Note: the PDK is modified. The flow below ran on ASAP7 with modified .lib files, in which the cells' delays, pin capacitances and power were randomly rescaled. The results are therefore not those of the original ASAP7. The other PDK files (.lef, .gds, wire RC) are unchanged.

**config.mk**
```make
export PLATFORM = asap7
export DESIGN_NAME = mc_ctrl
export DESIGN_NICKNAME = d
export VERILOG_FILES = /design/src/rtl/mc_ctrl.sv
export SDC_FILE = /design/constraint.sdc
export NUM_CORES = 1
export LEC_CHECK = 0
export BC_NLDM_LIB_FILES = /design/modified/asap7sc7p5t_AO_RVT_FF_nldm_211120.lib /design/modified/asap7sc7p5t_INVBUF_RVT_FF_nldm_220122.lib /design/modified/asap7sc7p5t_OA_RVT_FF_nldm_211120.lib /design/modified/asap7sc7p5t_SIMPLE_RVT_FF_nldm_211120.lib /design/modified/asap7sc7p5t_SEQ_RVT_FF_nldm_220123.lib
export BUFFER_PORTS_ARGS = -buffer_cell BUFx2_ASAP7_75t_R
export CORE_MARGIN = 1
export CORE_UTILIZATION = 55
export CORNER = BC
export CTS_CLUSTER_DIAMETER = 50
export DETAILED_ROUTE_END_ITERATION = 10
export HOLD_SLACK_MARGIN = 15.0
export PLACE_DENSITY = 0.86
export SETUP_SLACK_MARGIN = 40.0
export SLEW_MARGIN = 10
export SYNTH_ARGS = -nofsm -noshare
export SYNTH_HDL_FRONTEND = slang
export SYNTH_SLANG_ARGS = --single-unit
```
**constraint.sdc**
```tcl
# times in ps, capacitances in fF
create_clock -name clk -period 260 [get_ports clk]
set_input_delay 78 -clock clk [delete_from_list [all_inputs] [get_ports clk]]
set_output_delay 78 -clock clk [all_outputs]
set_load 3 [all_outputs]
```
**src/rtl/mc_ctrl.sv**
```systemverilog
// Multi-cycle MIPS control FSM: sequences the shared datapath over 2-5 states per
// instruction and stalls IF/MR/MW on the memory-ready handshake.
module mc_ctrl #(
  parameter int ST_W = 4
) (
  input  logic            clk,
  input  logic            rst,
  input  logic [5:0]      Opcode,
  input  logic            mem_ready,
  output logic            PCWrite,
  output logic            PCWriteCond,
  output logic            IorD,
  output logic            MemRead,
  output logic            MemWrite,
  output logic            IRWrite,
  output logic            MemtoReg,
  output logic            RegDst,
  output logic            RegWrite,
  output logic            ALUSrcA,
  output logic [1:0]      ALUSrcB,
  output logic [2:0]      ALUOp,
  output logic            ExtOp,
  output logic [1:0]      PCSource,
  output logic            instr_done,
  output logic            illegal,
  output logic [ST_W-1:0] state
);

  localparam logic [ST_W-1:0] S_IF  = ST_W'(0);
  localparam logic [ST_W-1:0] S_ID  = ST_W'(1);
  localparam logic [ST_W-1:0] S_MA  = ST_W'(2);
  localparam logic [ST_W-1:0] S_MR  = ST_W'(3);
  localparam logic [ST_W-1:0] S_MW  = ST_W'(4);
  localparam logic [ST_W-1:0] S_WBL = ST_W'(5);
  localparam logic [ST_W-1:0] S_EXR = ST_W'(6);
  localparam logic [ST_W-1:0] S_WBR = ST_W'(7);
  localparam logic [ST_W-1:0] S_EXI = ST_W'(8);
  localparam logic [ST_W-1:0] S_WBI = ST_W'(9);
  localparam logic [ST_W-1:0] S_BR  = ST_W'(10);
  localparam logic [ST_W-1:0] S_JMP = ST_W'(11);

  localparam logic [5:0] OP_R    = 6'b000000;
  localparam logic [5:0] OP_ADDI = 6'b001000;
  localparam logic [5:0] OP_ADDU = 6'b001001;
  localparam logic [5:0] OP_ORI  = 6'b001101;
  localparam logic [5:0] OP_LUI  = 6'b001111;
  localparam logic [5:0] OP_LW   = 6'b100011;
  localparam logic [5:0] OP_SW   = 6'b101011;
  localparam logic [5:0] OP_BEQ  = 6'b000100;
  localparam logic [5:0] OP_J    = 6'b000010;

  logic [ST_W-1:0] state_q, state_d;
  logic            illegal_q, illegal_d;

  always_ff @(posedge clk) begin
    if (rst) begin
      state_q   <= S_IF;
      illegal_q <= 1'b0;
    end else begin
      state_q   <= state_d;
      illegal_q <= illegal_d;
    end
  end

  always_comb begin
    state_d   = state_q;
    illegal_d = illegal_q;
    case (state_q)
      S_IF:  if (mem_ready) state_d = S_ID;
      S_ID: begin
        case (Opcode)
          OP_R:                              state_d = S_EXR;
          OP_ADDI, OP_ADDU, OP_ORI, OP_LUI:  state_d = S_EXI;
          OP_LW, OP_SW:                      state_d = S_MA;
          OP_BEQ:                            state_d = S_BR;
          OP_J:                              state_d = S_JMP;
          default: begin
            state_d   = S_IF;
            illegal_d = 1'b1;
          end
        endcase
      end
      S_MA:  state_d = (Opcode == OP_LW) ? S_MR : S_MW;
      S_MR:  if (mem_ready) state_d = S_WBL;
      S_MW:  if (mem_ready) state_d = S_IF;
      S_EXR: state_d = S_WBR;
      S_EXI: state_d = S_WBI;
      default: state_d = S_IF;
    endcase
  end

  // Moore decode; reset overrides everything so no enable leaks during rst.
  always_comb begin
    PCWrite     = 1'b0;
    PCWriteCond = 1'b0;
    IorD        = 1'b0;
    MemRead     = 1'b0;
    MemWrite    = 1'b0;
    IRWrite     = 1'b0;
    MemtoReg    = 1'b0;
    RegDst      = 1'b0;
    RegWrite    = 1'b0;
    ALUSrcA     = 1'b0;
    ALUSrcB     = 2'b00;
    ALUOp       = 3'b000;
    ExtOp       = 1'b0;
    PCSource    = 2'b00;
    instr_done  = 1'b0;
    if (!rst) begin
      case (state_q)
        S_IF: begin
          MemRead = 1'b1;
          ALUSrcB = 2'b01;
          ALUOp   = 3'b010;
          PCWrite = mem_ready;
          IRWrite = mem_ready;
        end
        S_ID: begin
          ALUSrcB = 2'b11;
          ALUOp   = 3'b010;
          ExtOp   = 1'b1;
        end
        S_MA: begin
          ALUSrcA = 1'b1;
          ALUSrcB = 2'b10;
          ALUOp   = 3'b010;
          ExtOp   = 1'b1;
        end
        S_MR: begin
          MemRead = 1'b1;
          IorD    = 1'b1;
        end
        S_MW: begin
          MemWrite   = 1'b1;
          IorD       = 1'b1;
          instr_done = mem_ready;
        end
        S_WBL: begin
          RegWrite   = 1'b1;
          MemtoReg   = 1'b1;
          instr_done = 1'b1;
        end
        S_EXR: ALUSrcA = 1'b1;
        S_WBR: begin
          RegWrite   = 1'b1;
          RegDst     = 1'b1;
          instr_done = 1'b1;
        end
        S_EXI: begin
          ALUSrcA = 1'b1;
          ALUSrcB = 2'b10;
          case (Opcode)
            OP_ORI:  ALUOp = 3'b001;
            OP_LUI:  ALUOp = 3'b100;
            default: begin
              ALUOp = 3'b010;
              ExtOp = 1'b1;
            end
          endcase
        end
        S_WBI: begin
          RegWrite   = 1'b1;
          instr_done = 1'b1;
        end
        S_BR: begin
          ALUSrcA     = 1'b1;
          ALUOp       = 3'b110;
          PCWriteCond = 1'b1;
          PCSource    = 2'b01;
          instr_done  = 1'b1;
        end
        S_JMP: begin
          PCWrite    = 1'b1;
          PCSource   = 2'b10;
          ALUOp      = 3'b111;
          instr_done = 1'b1;
        end
        default: ;
      endcase
    end
  end

  assign state   = rst ? '0 : state_q;
  assign illegal = illegal_q & ~rst;

endmodule

```
**asap7_excerpts/config.mk**
```make
# From asap7/config.mk (excerpt)
# The design's config.mk overrides what is set with ?=.
export DONT_USE_CELLS          = *x1p*_ASAP7* *xp*_ASAP7*
export DONT_USE_CELLS          += SDF* ICG*
export IO_PLACER_H             ?= M4
export IO_PLACER_V             ?= M5
export MIN_ROUTING_LAYER       ?= M2
export MIN_CLK_ROUTING_LAYER   ?= M4
export MAX_ROUTING_LAYER       ?= M7
```
**asap7_excerpts/tech.lef**
```lef
# From asap7/lef/asap7_tech_1x_201209.lef (excerpt)
LAYER M2
  TYPE ROUTING ;
  DIRECTION HORIZONTAL ;
  WIDTH 0.018 ;
  PITCH 0.045 0.036 ;
END M2
LAYER M3
  TYPE ROUTING ;
  DIRECTION VERTICAL ;
  PITCH 0.036 ;
  WIDTH 0.018 ;
END M3
LAYER M4
  TYPE ROUTING ;
  DIRECTION HORIZONTAL ;
  PITCH 0.048 ;
  WIDTH 0.024 ;
END M4
LAYER M5
  TYPE ROUTING ;
  DIRECTION VERTICAL ;
  PITCH 0.048 ;
  WIDTH 0.024 ;
END M5
LAYER M6
  TYPE ROUTING ;
  DIRECTION HORIZONTAL ;
  PITCH 0.064 ;
  WIDTH 0.032 ;
END M6
LAYER M7
  TYPE ROUTING ;
  DIRECTION VERTICAL ;
  PITCH 0.064 ;
  WIDTH 0.032 ;
  TYPE ROUTING ;
  DIRECTION VERTICAL ;
END M7
# From asap7/lef/asap7sc7p5t_28_R_1x_220121a.lef (excerpt)
SITE asap7sc7p5t
  CLASS CORE ;
  SIZE 0.054 BY 0.270 ;
END asap7sc7p5t
```
**asap7_excerpts/setRC.tcl**
```tcl
# From asap7/setRC.tcl (excerpt)
# Resistance in kohm and capacitance in fF, per um of wire. Final timing uses extracted values instead.
set_layer_rc -layer M2 -resistance 4.62311E-02 -capacitance 1.84542E-01
set_layer_rc -layer M3 -resistance 3.63251E-02 -capacitance 1.53955E-01
set_layer_rc -layer M4 -resistance 2.03083E-02 -capacitance 1.89434E-01
set_layer_rc -layer M5 -resistance 1.93005E-02 -capacitance 1.71593E-01
set_layer_rc -layer M6 -resistance 1.18619E-02 -capacitance 1.76146E-01
set_layer_rc -layer M7 -resistance 1.25311E-02 -capacitance 1.47030E-01
set_wire_rc -signal -resistance 3.23151E-02 -capacitance 1.73323E-01
set_wire_rc -clock -resistance 5.13971E-02 -capacitance 1.44549E-01
```
**asap7_excerpts/modified/cells.lib**
```liberty
/* modified .lib: these are not the original PDK's values */
/* Excerpt of the modified library that the flow read. Cells: for some kinds of gate, the type with
   the most instances after synthesis (run 1). It also covers part of the worst setup path after
   layout (run 1). Some of that path's arcs have their delay table, with only the index points near
   the path's slews and loads. The other tables are samples, cut to their first index points. Units
   and nominal conditions, the same in each file, are given once. Everything else is left out. */
/* /design/modified/asap7sc7p5t_AO_RVT_FF_nldm_211120.lib (modified) */
library (asap7sc7p5t_AO_RVT_FF_nldm_211120) {
  delay_model : table_lookup;
  capacitive_load_unit (1,ff);
  leakage_power_unit : "1pW";
  time_unit : "1ps";
  voltage_unit : "1V";
  nom_voltage : 0.77;
  lu_table_template (delay_template_7x7_x1) {
    variable_1 : input_net_transition;
    variable_2 : total_output_net_capacitance;
  }
  power_lut_template (power_template_7x7_x1) {
    variable_1 : input_transition_time;
    variable_2 : total_output_net_capacitance;
  }
  cell (AO21x1_ASAP7_75t_R) {
    area : 0.08748;
    leakage_power () {
      value : 37.7269;
    }
    pin (Y) {
      direction : output;
      function : "(A1 * A2) + (B)";
      timing () {
        related_pin : "A2";
        timing_sense : positive_unate;
        timing_type : combinational;
        cell_fall (delay_template_7x7_x1) {
          index_1 ("10, 20");
          index_2 ("0.72, 1.44");
          values ( \
            "10.5753, 12.1105", \
            "12.4185, 13.9753" \
          );
        }
      }
      internal_power () {
        related_pin : "B";
        when : "(!A1 * !A2)";
        rise_power (power_template_7x7_x1) {
          index_1 ("5, 10");
          index_2 ("0.72, 1.44");
          values ( \
            "0.114598, 0.119989", \
            "0.109095, 0.113532" \
          );
        }
      }
    }
    pin (A1) {
      direction : input;
      capacitance : 0.582808;
    }
    pin (A2) {
      direction : input;
      capacitance : 0.596123;
    }
    pin (B) {
      direction : input;
      capacitance : 0.596395;
    }
  }
}
/* /design/modified/asap7sc7p5t_INVBUF_RVT_FF_nldm_220122.lib (modified) */
library (asap7sc7p5t_INVBUF_RVT_FF_nldm_211120) {
  lu_table_template (delay_template_7x7_x1) {
    variable_1 : input_net_transition;
    variable_2 : total_output_net_capacitance;
  }
  cell (BUFx12f_ASAP7_75t_R) {
    area : 0.26244;
    pin (Y) {
      direction : output;
      function : "A";
      timing () {
        related_pin : "A";
        timing_sense : positive_unate;
        timing_type : combinational;
        cell_rise (delay_template_7x7_x1) {
          index_1 ("5, 10");
          index_2 ("5.76, 11.52, 23.04");
          values ( \
            "10.8279, 12.5386, 15.4963", \
            "12.2269, 13.9338, 16.8889" \
          );
        }
      }
    }
    pin (A) {
      direction : input;
      capacitance : 2.62777;
    }
  }
  cell (BUFx6f_ASAP7_75t_R) {
    area : 0.1458;
    leakage_power () {
      value : 143.512;
    }
    pin (Y) {
      direction : output;
      function : "A";
    }
    pin (A) {
      direction : input;
      capacitance : 1.34649;
    }
  }
  cell (INVx1_ASAP7_75t_R) {
    area : 0.04374;
    leakage_power () {
      value : 17.6127;
    }
    pin (Y) {
      direction : output;
      function : "!A";
      timing () {
        related_pin : "A";
        timing_sense : negative_unate;
        timing_type : combinational;
        cell_rise (delay_template_7x7_x1) {
          index_1 ("5, 10");
          index_2 ("0.72, 1.44, 2.88");
          values ( \
            "4.37585, 6.03971, 9.29781", \
            "5.62111, 7.45655, 10.7" \
          );
        }
      }
    }
    pin (A) {
      direction : input;
      capacitance : 0.615344;
    }
  }
}
/* /design/modified/asap7sc7p5t_OA_RVT_FF_nldm_211120.lib (modified) */
library (asap7sc7p5t_OA_RVT_FF_nldm_211120) {
  lu_table_template (delay_template_7x7_x1) {
    variable_1 : input_net_transition;
    variable_2 : total_output_net_capacitance;
  }
  cell (OA211x2_ASAP7_75t_R) {
    area : 0.11664;
    pin (Y) {
      direction : output;
      function : "(A1 * B * C) + (A2 * B * C)";
      timing () {
        related_pin : "A1";
        timing_sense : positive_unate;
        timing_type : combinational;
        cell_fall (delay_template_7x7_x1) {
          index_1 ("5, 10");
          index_2 ("1.44, 2.88");
          values ( \
            "17.4285, 19.6002", \
            "18.238, 20.4202" \
          );
        }
      }
    }
    pin (A1) {
      direction : input;
      capacitance : 0.503284;
    }
    pin (A2) {
      direction : input;
      capacitance : 0.53049;
    }
    pin (B) {
      direction : input;
      capacitance : 0.406426;
    }
    pin (C) {
      direction : input;
      capacitance : 0.415953;
    }
  }
  cell (OA21x2_ASAP7_75t_R) {
    area : 0.10206;
    leakage_power () {
      value : 60.3804;
    }
    pin (Y) {
      direction : output;
      function : "(A1 * B) + (A2 * B)";
    }
    pin (A1) {
      direction : input;
      capacitance : 0.575072;
    }
    pin (A2) {
      direction : input;
      capacitance : 0.603096;
    }
    pin (B) {
      direction : input;
      capacitance : 0.591779;
    }
  }
}
/* /design/modified/asap7sc7p5t_SIMPLE_RVT_FF_nldm_211120.lib (modified) */
library (asap7sc7p5t_SIMPLE_RVT_FF_nldm_250407) {
  lu_table_template (delay_template_7x7) {
    variable_1 : input_net_transition;
    variable_2 : total_output_net_capacitance;
  }
  power_lut_template (power_template_7x7) {
    variable_1 : input_transition_time;
    variable_2 : total_output_net_capacitance;
  }
  cell (AND2x2_ASAP7_75t_R) {
    area : 0.08748;
    cell_leakage_power : 58.4893;
    leakage_power () {
      value : 58.4893;
    }
    pin (Y) {
      direction : output;
      function : "(A * B)";
      timing () {
        related_pin : "A";
        timing_sense : positive_unate;
        timing_type : combinational;
        cell_rise (delay_template_7x7) {
          index_1 ("5, 10");
          index_2 ("1.44, 2.88, 5.76");
          values ( \
            "12.4608, 14.5945, 18.2751", \
            "13.2926, 15.4242, 19.0999" \
          );
        }
      }
      internal_power () {
        related_pin : "B";
        rise_power (power_template_7x7) {
          index_1 ("5, 10, 20");
          index_2 ("1.44, 2.88");
          values ( \
            "0.444655, 0.459504", \
            "0.437931, 0.45091", \
            "0.42947, 0.437498" \
          );
        }
      }
    }
    pin (A) {
      direction : input;
      capacitance : 0.593803;
    }
    pin (B) {
      direction : input;
      capacitance : 0.605862;
    }
  }
  cell (NAND2x1_ASAP7_75t_R) {
    area : 0.08748;
    cell_leakage_power : 34.3207;
    leakage_power () {
      value : 34.3207;
    }
    pin (Y) {
      direction : output;
      function : "(!A) + (!B)";
    }
    pin (A) {
      direction : input;
      capacitance : 0.873974;
    }
    pin (B) {
      direction : input;
      capacitance : 0.875246;
    }
  }
  cell (NAND2x2_ASAP7_75t_R) {
    area : 0.1458;
    pin (Y) {
      direction : output;
      function : "(!A) + (!B)";
      timing () {
        related_pin : "B";
        timing_sense : negative_unate;
        timing_type : combinational;
        cell_fall (delay_template_7x7) {
          index_1 ("5, 10, 20");
          index_2 ("1.44, 2.88");
          values ( \
            "4.62432, 5.99929", \
            "5.63974, 7.2871", \
            "6.82084, 8.99594" \
          );
        }
      }
    }
    pin (A) {
      direction : input;
      capacitance : 1.70026;
    }
    pin (B) {
      direction : input;
      capacitance : 1.79963;
    }
  }
  cell (NOR2x1_ASAP7_75t_R) {
    area : 0.08748;
    cell_leakage_power : 29.8174;
    leakage_power () {
      value : 29.8174;
    }
    pin (Y) {
      direction : output;
      function : "(!A * !B)";
      timing () {
        related_pin : "A";
        timing_sense : negative_unate;
        timing_type : combinational;
        cell_rise (delay_template_7x7) {
          index_1 ("5, 10, 20");
          index_2 ("0.72, 1.44");
          values ( \
            "5.35426, 6.84497", \
            "6.316, 7.85429", \
            "7.55503, 9.38909" \
          );
        }
      }
    }
    pin (A) {
      direction : input;
      capacitance : 1.06765;
    }
    pin (B) {
      direction : input;
      capacitance : 1.08211;
    }
  }
  cell (OR3x1_ASAP7_75t_R) {
    area : 0.08748;
    cell_leakage_power : 37.1314;
    leakage_power () {
      value : 37.1314;
    }
    pin (Y) {
      direction : output;
      function : "(A) + (B) + (C)";
    }
    pin (A) {
      direction : input;
      capacitance : 0.496808;
    }
    pin (B) {
      direction : input;
      capacitance : 0.466022;
    }
    pin (C) {
      direction : input;
      capacitance : 0.491164;
    }
  }
  cell (OR4x1_ASAP7_75t_R) {
    area : 0.10206;
    pin (Y) {
      direction : output;
      function : "(A) + (B) + (C) + (D)";
      timing () {
        related_pin : "A";
        timing_sense : positive_unate;
        timing_type : combinational;
        cell_fall (delay_template_7x7) {
          index_1 ("5, 10, 20");
          index_2 ("1.44, 2.88");
          values ( \
            "24.5747, 29.284", \
            "25.6279, 30.3266", \
            "28.3186, 33.0125" \
          );
        }
      }
    }
    pin (A) {
      direction : input;
      capacitance : 0.499267;
    }
    pin (B) {
      direction : input;
      capacitance : 0.46637;
    }
    pin (C) {
      direction : input;
      capacitance : 0.465374;
    }
    pin (D) {
      direction : input;
      capacitance : 0.479137;
    }
  }
  cell (XNOR2x2_ASAP7_75t_R) {
    area : 0.16038;
    cell_leakage_power : 115.774;
    leakage_power () {
      value : 115.774;
    }
    pin (Y) {
      direction : output;
      function : "(A * B) + (!A * !B)";
      timing () {
        related_pin : "A";
        timing_sense : non_unate;
        timing_type : combinational;
        cell_rise (delay_template_7x7) {
          index_1 ("5, 10, 20");
          index_2 ("1.44, 2.88, 5.76");
          values ( \
            "13.4779, 14.9518, 17.5978", \
            "14.229, 15.7063, 18.3496", \
            "15.5434, 17.0188, 19.669" \
          );
        }
      }
    }
    pin (A) {
      direction : input;
      capacitance : 1.03895;
    }
    pin (B) {
      direction : input;
      capacitance : 0.973766;
    }
  }
}
/* /design/modified/asap7sc7p5t_SEQ_RVT_FF_nldm_220123.lib (modified) */
library (asap7sc7p5t_SEQ_RVT_FF_nldm_220123) {
  lu_table_template (delay_template_7x7) {
    variable_1 : input_net_transition;
    variable_2 : total_output_net_capacitance;
  }
  power_lut_template (passive_power_template_7x1) {
    variable_1 : input_transition_time;
  }
  cell (DFFHQNx1_ASAP7_75t_R) {
    area : 0.2916;
    leakage_power () {
      value : 96.4467;
    }
    pin (QN) {
      direction : output;
      function : "IQN";
      timing () {
        related_pin : "CLK";
        timing_sense : non_unate;
        timing_type : rising_edge;
        cell_rise (delay_template_7x7) {
          index_1 ("5, 10, 20");
          index_2 ("0.72, 1.44");
          values ( \
            "33.7549, 37.0862", \
            "35.3278, 38.6193", \
            "37.8917, 41.225" \
          );
        }
      }
    }
    pin (CLK) {
      direction : input;
      capacitance : 0.391508;
      internal_power () {
        when : "(!D * !QN)";
        fall_power (passive_power_template_7x1) {
          index_1 ("5, 10, 20");
          values ( \
            "0.649645, 0.644401, 0.639734" \
          );
        }
      }
    }
    pin (D) {
      direction : input;
      capacitance : 0.466012;
    }
    ff (IQN,IQNN) {
      clocked_on : "CLK";
      next_state : "!D";
    }
  }
}
```
(results with the modified .lib)
After elaboration in Yosys (flattened, before gate mapping). Cells that the tools add are included.

Input port bits: 9. Bits in latches: 0. RAM bits: 0. Memory bits (read-only): 0. Memories kept: 0. Register bits: 5.

Bitwise gates (word level): 3. Multiply operators: 0. $lt $le $gt $ge: 0. Multiplexer cells: 39. Add/sub/neg operators: 0. Shifts and indexed selects: 0. Reduce and logical (&&, ||, !) cells: 16. Equal/unequal tests: 22. Div/mod/pow operators: 0.

Operators with widths (number): 4-bit case mux with 7 select lines (1); 6-bit by 4-bit equality test with 1-bit output (second input constant) (4); 1-bit 2-to-1 mux (22); 4-bit case mux with 5 select lines (1); 4-bit by 3-bit equality test with 1-bit output (second input constant) (4); 4-bit equality test (second input constant) (4); 4-bit 2-to-1 mux (4); 6-bit equality test (second input constant) (2); 3-bit case mux with 4 select lines (1); 2-bit OR reduction (6); 9-bit OR reduction (1); 4-bit by 2-bit equality test with 1-bit output (second input constant) (2); 4-bit OR reduction (2); 6-bit by 2-bit equality test with 1-bit output (second input constant) (1); 6-bit by 3-bit equality test with 1-bit output (second input constant) (1); 6-bit zero test (1); 3-bit 2-to-1 mux (2); 2-bit inequality test (second input constant) (3); 1-bit case mux with 2 select lines (3); 2-bit case mux with 3 select lines (1); 3-bit case mux with 2 select lines (1); 3-bit OR reduction (2); 5-bit OR reduction (1); 4-bit by 1-bit equality test with 1-bit output (second input constant) (1); 7 further kinds (9).

Depth between registers and ports, before layout. Gate-level depths: netlist (run 1).

Depth after elaboration: 5. Gate-level depth with buffers: 6. Depth with buffers taken out: 4.

Worst setup path after synthesis (run 1). OpenSTA, ideal clock, no wires.

Path type: input-to-output. Start point: input port rst. End point: output port PCWrite. Arrival time: 156.2 ps. Required time: 182.0 ps. Setup slack: 25.8 ps. Stages on the path: 5. Cell sequence: BUFx6f -> NOR2x1 -> AND3x2 -> OR2x2 -> BUFx6f.

Word-level cells in the longest chain between the ends: 1.

Ends and longest elaborated chain: from (decl) (line 7) `input logic rst,`; 1-bit 2-to-1 mux (line 109) `if (!rst) begin`; to (decl) (line 10) `output logic PCWrite,`.

Every way passes these cells.

Worst setup path in the final report (run 1).
Start point: input port Opcode[0]. End point: output port ALUOp[1].

Word-level cells in the longest chain between the ends: 4. Elaborated cells on any way between the ends: 5. Those cells by class: eq/ne (2); mux (3).

Ends and longest elaborated chain: from (decl) (line 8) `input logic [5:0] Opcode,`; 6-bit by 4-bit equality test with 1-bit output (line 152) `case (Opcode)`; 3-bit case mux with 2 select lines (*) (line 152); 3-bit case mux with 4 select lines (*) (line 110) `case (state_q)`; 3-bit 2-to-1 mux (*) (line 109); to (decl) (line 21) `output logic [2:0] ALUOp,`.

Every way passes the cells marked *; elsewhere a longest branch is shown, timed or not.

Cells and area after synthesis (run 1), for the excerpt's cell types.
Instances and area: INVx1 (number 13, total area 0.569 um2); AND2x2 (number 11, total area 0.962 um2); AO21x1 (number 10, total area 0.875 um2); NOR2x1 (number 10, total area 0.875 um2); OA21x2 (number 7, total area 0.714 um2); DFFHQNx1 (number 5, total area 1.458 um2); BUFx6f (number 5, total area 0.729 um2); OA211x2 (number 5, total area 0.583 um2); OR3x1 (number 5, total area 0.437 um2); OR4x1 (number 4, total area 0.408 um2); NAND2x1 (number 4, total area 0.350 um2); XNOR2x2 (number 1, total area 0.160 um2); other types (18) (number 39, total area 4.243 um2); total (number 119, total area 12.364 um2).

Slew, load and delay along the final worst setup path (run 1). Extracted parasitics: loads include the wires, and delays are computed at the effective capacitance, not at the whole load.

Path type: input-to-output. Input arrival: 78.0 ps.

Arc by arc: BUFx12f (pins A to Y, edges rise to rise, input wire delay 0.2 ps, input transition 0.6 ps, fanout 7, load capacitance 6.50 fF, cell delay 9.6 ps); NAND2x2 (pins B to Y, edges rise to fall, input wire delay 0.7 ps, input transition 7.4 ps, fanout 3, load capacitance 2.26 fF, cell delay 5.9 ps); OR4x1 (pins A to Y, edges fall to fall, input wire delay 0.1 ps, input transition 7.6 ps, fanout 2, load capacitance 1.48 fF, cell delay 25.2 ps); AO21x1 (pins A2 to Y, edges fall to fall, input wire delay 0.1 ps, input transition 14.0 ps, fanout 1, load capacitance 1.14 fF, cell delay 12.1 ps); OA211x2 (pins A1 to Y, edges fall to fall, input wire delay 0.2 ps, input transition 6.6 ps, fanout 1, load capacitance 1.53 fF, cell delay 17.8 ps); BUFx6f (pins A to Y, edges fall to fall, input wire delay 0.2 ps, input transition 8.9 ps, fanout 1, load capacitance 3.17 fF, cell delay 12.0 ps).

Arrival time: 162.4 ps. Required time: 182.0 ps. Setup slack: 19.6 ps.

(results with the modified .lib)
==> results.txt, run 1 <==
The run finished with clean final reports. In this run the tightest slew margin relative to its limit is around nine tenths. In this run the standard cell core region covers 21.6 um^2. The final hold violation count is 0. The cell sitting at the root of the clock tree is a BUFx2. Final hold analysis gives a worst-case slack of 44.8 ps. The part of the Yosys area used for sequential elements is 11.8%.

Relative to the synthesized area, the layout overhead comes to 70.3%. After the first detailed-routing iteration, the DRC count stood at 40. The total count of max-transition violations in the final report is 0.

The CTS tree is done. Dividing the detail-routed wire length by the instance count gives 2.59 um. Adding up every negative setup slack in the final design gives 0 ps. The detailed-placement wirelength estimate came out at 240 um.

The number of placement rows came out at 17. TritonCTS created 3 clock buffers. The total chip power is 211 uW. The number of buffers and inverters on the critical path is 2. The clock latency reported for the late side of the worst-skew pair came out at 25 ps. The worst min-delay path class is reg -> reg.

The layout filler cell count came out at 20. The maximum single-stage delay on the critical path is between 20 and 30 ps. Setup repair after global routing could not meet its margin everywhere. The number of global-route vias before repair came out at 1338. The x dimension of the die is 6.74 um. The flip-flop and latch count after synthesis is 5. The maximum vdd ir drop came out at between 5 and 6 mV. The count of inserted antenna diode cells is 0.

The kind of start point of the critical path is an input port. The count of nets after finishing is 185. The detailed router placed 1589 vias in this run. The number of design rule violations left after detail routing is 0. The quantity of I/O buffers inserted on ports is 32. The worst setup path is of the in -> out kind.

Across all setup checks in the final design, the least slack found is 19.6 ps. The iteration count of the initial detailed-routing pass is 4. The worst path needs 240 ps of the cycle, external delays included. The CTS H-tree depth came out at 1. Wires add up to roughly 540 um.

The final number of setup-violating endpoints came out at 0. The die is 6.74 um tall. The max capacitance violation total is 0.

The analysis attributes to cell leakage a power of 0.00970 uW. The number of synthesis warnings came out at 1. Synthesis instantiated 30 different standard cells from the library. For this run the aggregate overflow at the end of global routing stands at 0. A synthesized cell averages between 0.1 and 0.15 um^2.

The count of clock tree sinks came out at 5. The synthesized cell area came out at 12.4 um^2. The fraction of final layout cells with drive strength greater than 1 is between 60% and 70%. The floorplan step defined a die boundary enclosing 45.4 um^2.

The worst setup path is captured at a primary output. The minimum setup slack after placement came out at between 7 and 8 ps. The first-pass GRT wire length came out at ~640 um. During I/O placement, the number of pins put on the boundary was 33. The overall fraction of global-route tracks in use is 11.5%.

The number of nets with antenna violations after detailed routing came out at 0. Clock skew on the completed layout was measured at ~1.6 ps. The worst path arrival time is 162 ps. In the finished design, the share of the clock period the worst path needs comes to approximately 92%.

The hold buffer count at cts came out at 0. The synthesized net count is 128. Routability-driven placement finished with a final weighted congestion of 0.532. Walking the worst path, the cells encountered are BUFx12f -> NAND2x2 -> OR4x1 -> AO21x1 -> OA211x2 -> BUFx6f.

Once the floorplan was initialized, standard cells occupied a little under three fifths of the core. At the pin with the least slew margin, the transition time is ~37 ps. The cell with the largest stage delay on the worst path is OR4x1.

The number of vias per cell came out at 7.60. Based on the critical path, the design can be clocked at up to 4.16 GHz. The highest net fanout along the worst path is 7. Clock-pin slew was measured on the worst setup and hold paths at 8 ps. The kind of cell adding the most delay to the critical path is simple AND/OR/NAND/NOR gates.

The count of mapped cells out of synthesis is between 100 and 150. The largest net degree at the start of global routing came out at 13. The power density over the cells came out at 10000 mW/mm^2. STA puts the critical path data required time at 182 ps. The maximum number of buffers from clock root to sink came out at 2.
## registers in the layout (all words and copies together) (netlist names)
signal	count
state_q	4
illegal_q	1
## cell families after synthesis
group                     after synthesis  synth area share [%]
AOI/OAI and AO/OA                      29                  26.3
buffers and inverters                  24                  14.2
DFF                                     5                  11.8
xor gates and xnor gates                2                  2.59
and+or+nand+nor                        59                  45.2
## area by class of cell
class	instances	area [um^2]	area share (%)
timing repair inverter	1	0.0437	0.208
multi-input combinational	90	9.99	47.4
clock buffer	4	0.292	1.39
sequential	5	1.50	7.13
inverter	14	0.860	4.09
timing repair buffer	61	7.38	35.0
tap	34	0.991	4.71
## cell usage in the layout (no fill, tap or decap), types with 3 or more instances in the layout
cell      Yosys  routed
OR2x2         3       3
OR3x1         5       5
BUFx2         4      18
AND2x2       11       9
OA21x2        7       7
BUFx3         1      22
OA211x2       5       5
BUFx6f        5      17
BUFx12f       0       7
AO21x1       10      10
OR4x1         4       4
OR5x1         3       3
AND4x1        4       3
NAND2x1       4       3
NOR2x2        0       4
DFFHQNx2      0       3
AND3x1        9       7
INVx1        13       8
INVx4         0       3
NOR2x1       10       6
## per-layer routing
layer	routed length, um	part of all wire, %	global-route usage [%]	vias to the layer above
M1	-	-	-	533
M2	153	28	25.2	813
M3	268	50	23.0	195
M4	73	13	3.01	44
M5	44	8.1	4.98	2
M6	0	0	0	2
M7	1	0.18	0	-
## stage by stage
stage | utilization (%) | cells | area (um^2)
2_1_floorplan | - | 119 | 12.8
6_report | 97.6 | 209 | 21.1
5_1_grt | 97.6 | 209 | 21.1
3_5_place_dp | 72.5 | 183 | 15.6
3_3_place_gp | 72.5 | 183 | 15.6
4_1_cts | 91.1 | 200 | 19.6
## worst paths after layout
kind                            startpoint  slack, ps          to  cells after the start
worst max-delay path             Opcode[0]         20    ALUOp[1]                      6
worst min-delay path             illegal_q         45   illegal_q                      2
worst max register to register  state_q[2]         98  state_q[0]                      6
worst min register to register   illegal_q         45   illegal_q                      2
## repair_timing
action                                  CTS  global route
pin swaps                                 7             9
setup buffers                            12             8
resized for setup                        73            14
endpoints found under the setup margin   17            16
cloned                                    1             1
hold endpoints to repair                  0             0
## report_power, final
part / internal [uW] / total [uW] / switching, uW
Combinational: 68.9 / 145 / 76.5
Clock: 15.4 / 28.0 / 12.7
Sequential: 32.2 / 37.4 / 5.24
## cells in the mapped netlist, drive strengths merged
master	number	area [um^2]
INV	14	0.642
AND2	11	0.962
AND3	10	0.889
AO21	10	0.875
BUF	10	1.11
NOR2	10	0.875
OA21	7	0.714
OR3	6	0.569
DFFHQN	5	1.46
OA211	5	0.583
OR4	5	0.525
AND4	4	0.408
NAND2	4	0.350
OR2	3	0.262
OR5	3	0.350
AND5	2	0.233
AOI21	2	0.233
OA31	2	0.437
AO32	1	0.117
AOI211	1	0.175
NAND3	1	0.160
OAI21	1	0.117
XNOR2	1	0.160
XOR2	1	0.160
## worst register-to-register path, stage delays in order, from the launching register on
cell and delay (ps):
DFFHQNx2 54, BUFx6f 20, BUFx6f 12, NAND3x1 11, OR5x1 36, INVx1 8
OA31x2 14
(Power assumes the default switching activity.)
==> inputs of run 2 (changes only) <==
--- a/config.mk
+++ b/config.mk
@@ -8,12 +8,11 @@
 export BC_NLDM_LIB_FILES = /design/modified/asap7sc7p5t_AO_RVT_FF_nldm_211120.lib /design/modified/asap7sc7p5t_INVBUF_RVT_FF_nldm_220122.lib /design/modified/asap7sc7p5t_OA_RVT_FF_nldm_211120.lib /design/modified/asap7sc7p5t_SIMPLE_RVT_FF_nldm_211120.lib /design/modified/asap7sc7p5t_SEQ_RVT_FF_nldm_220123.lib
 export BUFFER_PORTS_ARGS = -buffer_cell BUFx2_ASAP7_75t_R
 export CORE_MARGIN = 1
-export CORE_UTILIZATION = 55
+export CORE_UTILIZATION = 46
 export CORNER = BC
 export CTS_CLUSTER_DIAMETER = 50
 export DETAILED_ROUTE_END_ITERATION = 10
-export HOLD_SLACK_MARGIN = 15.0
-export PLACE_DENSITY = 0.86
+export PLACE_DENSITY = 0.77
 export SETUP_SLACK_MARGIN = 40.0
 export SLEW_MARGIN = 10
 export SYNTH_ARGS = -nofsm -noshare
==> constraint.sdc (replaced) <==
# times in ps, capacitances in fF
create_clock -name clk -period 210 [get_ports clk]
set_input_delay 63 -clock clk [delete_from_list [all_inputs] [get_ports clk]]
set_output_delay 63 -clock clk [all_outputs]
set_load 3 [all_outputs]
(results with the modified .lib)
==> results.txt, run 2 (synthesis results as in run 1) <==
The flow ran to the end, but the final reports show violations. The checks that failed: negative setup slack. TritonCTS built the clock tree. The register name with the most flops is state_q. The number of vias per cell came out at 7.28 (-4.2%). The quantity of I/O buffers inserted on ports came out at 32 (unchanged). The final number of setup-violating endpoints was 7 (+7). The non-filler instance count after layout came out at 227 (+8.6%).

The effective utilization at floorplan is 49.6% (-7.7 points). The iteration count of the initial detailed-routing pass came out at 2 (-2). The area of the placeable core is 24.9 um^2 (+16%). The minimum setup slack after placement was -10.3 ps (-18.1 ps). The number of I/O pins is 33 (unchanged). The die area came out at 51.6 um^2 (+14%). The maximum number of buffers from clock root to sink was 2 (unchanged). The count of clock tree sinks was 5 (unchanged). The max capacitance violation total is 0 (unchanged). The average routed wire per standard cell is 2.37 um (-8.4%). The slew at the pin with the worst max-slew slack is 32.9 ps (-4.38 ps). Setup repair after global routing could not meet its margin everywhere. The leakage power came out at 0.0112 uW (+15%). The summed negative setup slack over all endpoints was -20.7 ps (-20.7 ps).

The number of nets with antenna violations after detailed routing is 0 (unchanged). The clock skew came out at 0.967 ps (-0.587 ps). The tree is rooted in a BUFx2. Leaving out fill and tap cells, the most frequent cell in the layout is BUFx6f.

The number of design rule violations left after detail routing was 0 (unchanged). The remaining max-slew budget at the tightest pin is 89.7% (+1.4 points). The tightest min-delay check is of the reg -> reg type. The power density over the cells is 12100 mW/mm^2 (+21%). The flip-flop count of the largest register after layout is 4 (unchanged). The fraction of final layout cells with drive strength greater than 1 came out at 72.3% (+5.4 points). The maximum vdd ir drop is 6.99 mV (+34%). The largest registers in the layout are state_q: 4 flops, illegal_q: 1 flops. The worst setup path is launched from a flip-flop.

The sort of element at the end of the critical path is a primary output. The placer congestion estimate is 0.479 (-10%). The ratio of final minimum period to clock period is 103%. The total global routing overflow is 0 (unchanged). The overall fraction of global-route tracks in use is 10.0% (-1.6 points). The total count of max-transition violations in the final report came out at 0 (unchanged). The number of vias in the routed layout was 1653 (+4.0%). The library cells used most frequently in the layout, excluding fill and tap cells, are BUFx6f, BUFx3, BUFx2. The count of nets after finishing came out at 201 (+8.6%).

The number of DRC markers after the initial detailed-route iteration came out at 18 (-55%). The first-pass GRT wire length came out at 657 um (+2.8%). The post-CTS clock slew at the launch and capture registers of the worst setup and hold paths is 9 ps (about the same). The count of inserted antenna diode cells came out at 0 (unchanged). The detailed-placement wirelength estimate came out at 245 um (+2.0%). The number of placed instances with taps included is 196 (+7.1%). The total chip power came to 286 uW (+36%).

The x dimension of the die came out at 7.18 um (+6.6%). The synthesis-to-finish area growth is 90.4%. The clock buffer count from CTS came out at 3 (unchanged). The number of placement rows is 18 (+1). The CTS H-tree depth is 1 (unchanged).

The largest net degree at the start of global routing is 11 (-2). The final hold violation count came out at 0 (unchanged). The clock period minus final worst setup slack came out at 216 ps.

The worst-case setup margin in the final layout is -5.69 ps (-25.3 ps). The number of global-route vias before repair is 1412 (+5.5%). The setup path with the least slack is of type reg -> out. Static timing analysis puts the maximum clock frequency at 4.64 GHz. The final routed wirelength across all metal layers came to 538 um (-0.55%). The highest net fanout along the worst path is 7 (unchanged). The data required time of the critical path was 147 ps (-35 ps).

The die height is 7.18 um (+6.6%). The worst path arrival time is 153 ps (-10 ps). The clock latency reported for the late side of the worst-skew pair is 25 ps (about the same).
## run 2: through the flow
step           utilization (%)  hold WS [ps]  area [um^2]
2_1_floorplan                -          46.1         13.6
3_3_place_gp              70.4          40.4         17.6
3_5_place_dp              70.4          41.3         17.6
4_1_cts                   87.8          44.9         21.9
5_1_grt                   94.4          59.1         23.5
6_report                  94.4          59.0         23.5
## run 2: worst paths after layout
check | startpoint | cells after the start | slack, ps | endpoint
max | state_q[1] | 6 | -6 | instr_done
min | illegal_q | 3 | 59 | illegal_q
max reg2reg | state_q[1] | 6 | 55 | state_q[0]
min reg2reg | illegal_q | 3 | 59 | illegal_q
## run 2: what timing repair did
| item | 4_1_cts | 5_1_grt |
|---|---|---|
| endpoints found under the setup margin | 24 | 24 |
| setup buffers | 16 | 8 |
| pin swaps | 12 | 6 |
| hold buffers | 0 | 0 |
| resized for setup | 70 | 23 |
| cloned | 3 | 0 |
## run 2: report_power, final
group / internal (uW) / switching, uW / total (uW)
combinational: 102 / 105 / 207
clock: 19.0 / 16.4 / 35.4
sequential: 39.5 / 4.16 / 43.7
total: 160 / 125 / 286
## run 2: critical path, cell delays in order, from the launching register on
cell      delay (ps)
DFFHQNx1          41
BUFx6f            18
AND2x4            16
OR3x1             21
OA21x2            11
NOR2x1             5
BUFx3             13
## run 2: routing by layer
layer	share of wire [%]	track usage, %	wire length [um]	vias to the layer above
M1	-	-	-	565
M2	30	19.2	163	857
M3	53	24.6	287	193
M4	12	1.31	62	38
M5	4.5	2.26	24	0
M6	0	0	0	0
M7	0	0	0	-
## run 2: layout make-up
cell class,instances,area [um^2]
clock buffer,4,0.292
fill,51,1.39
inverter,14,0.875
multi-input combinational,90,10.7
sequential,5,1.49
tap,36,1.05
timing repair buffer,77,9.13
timing repair inverter,1,0.0437
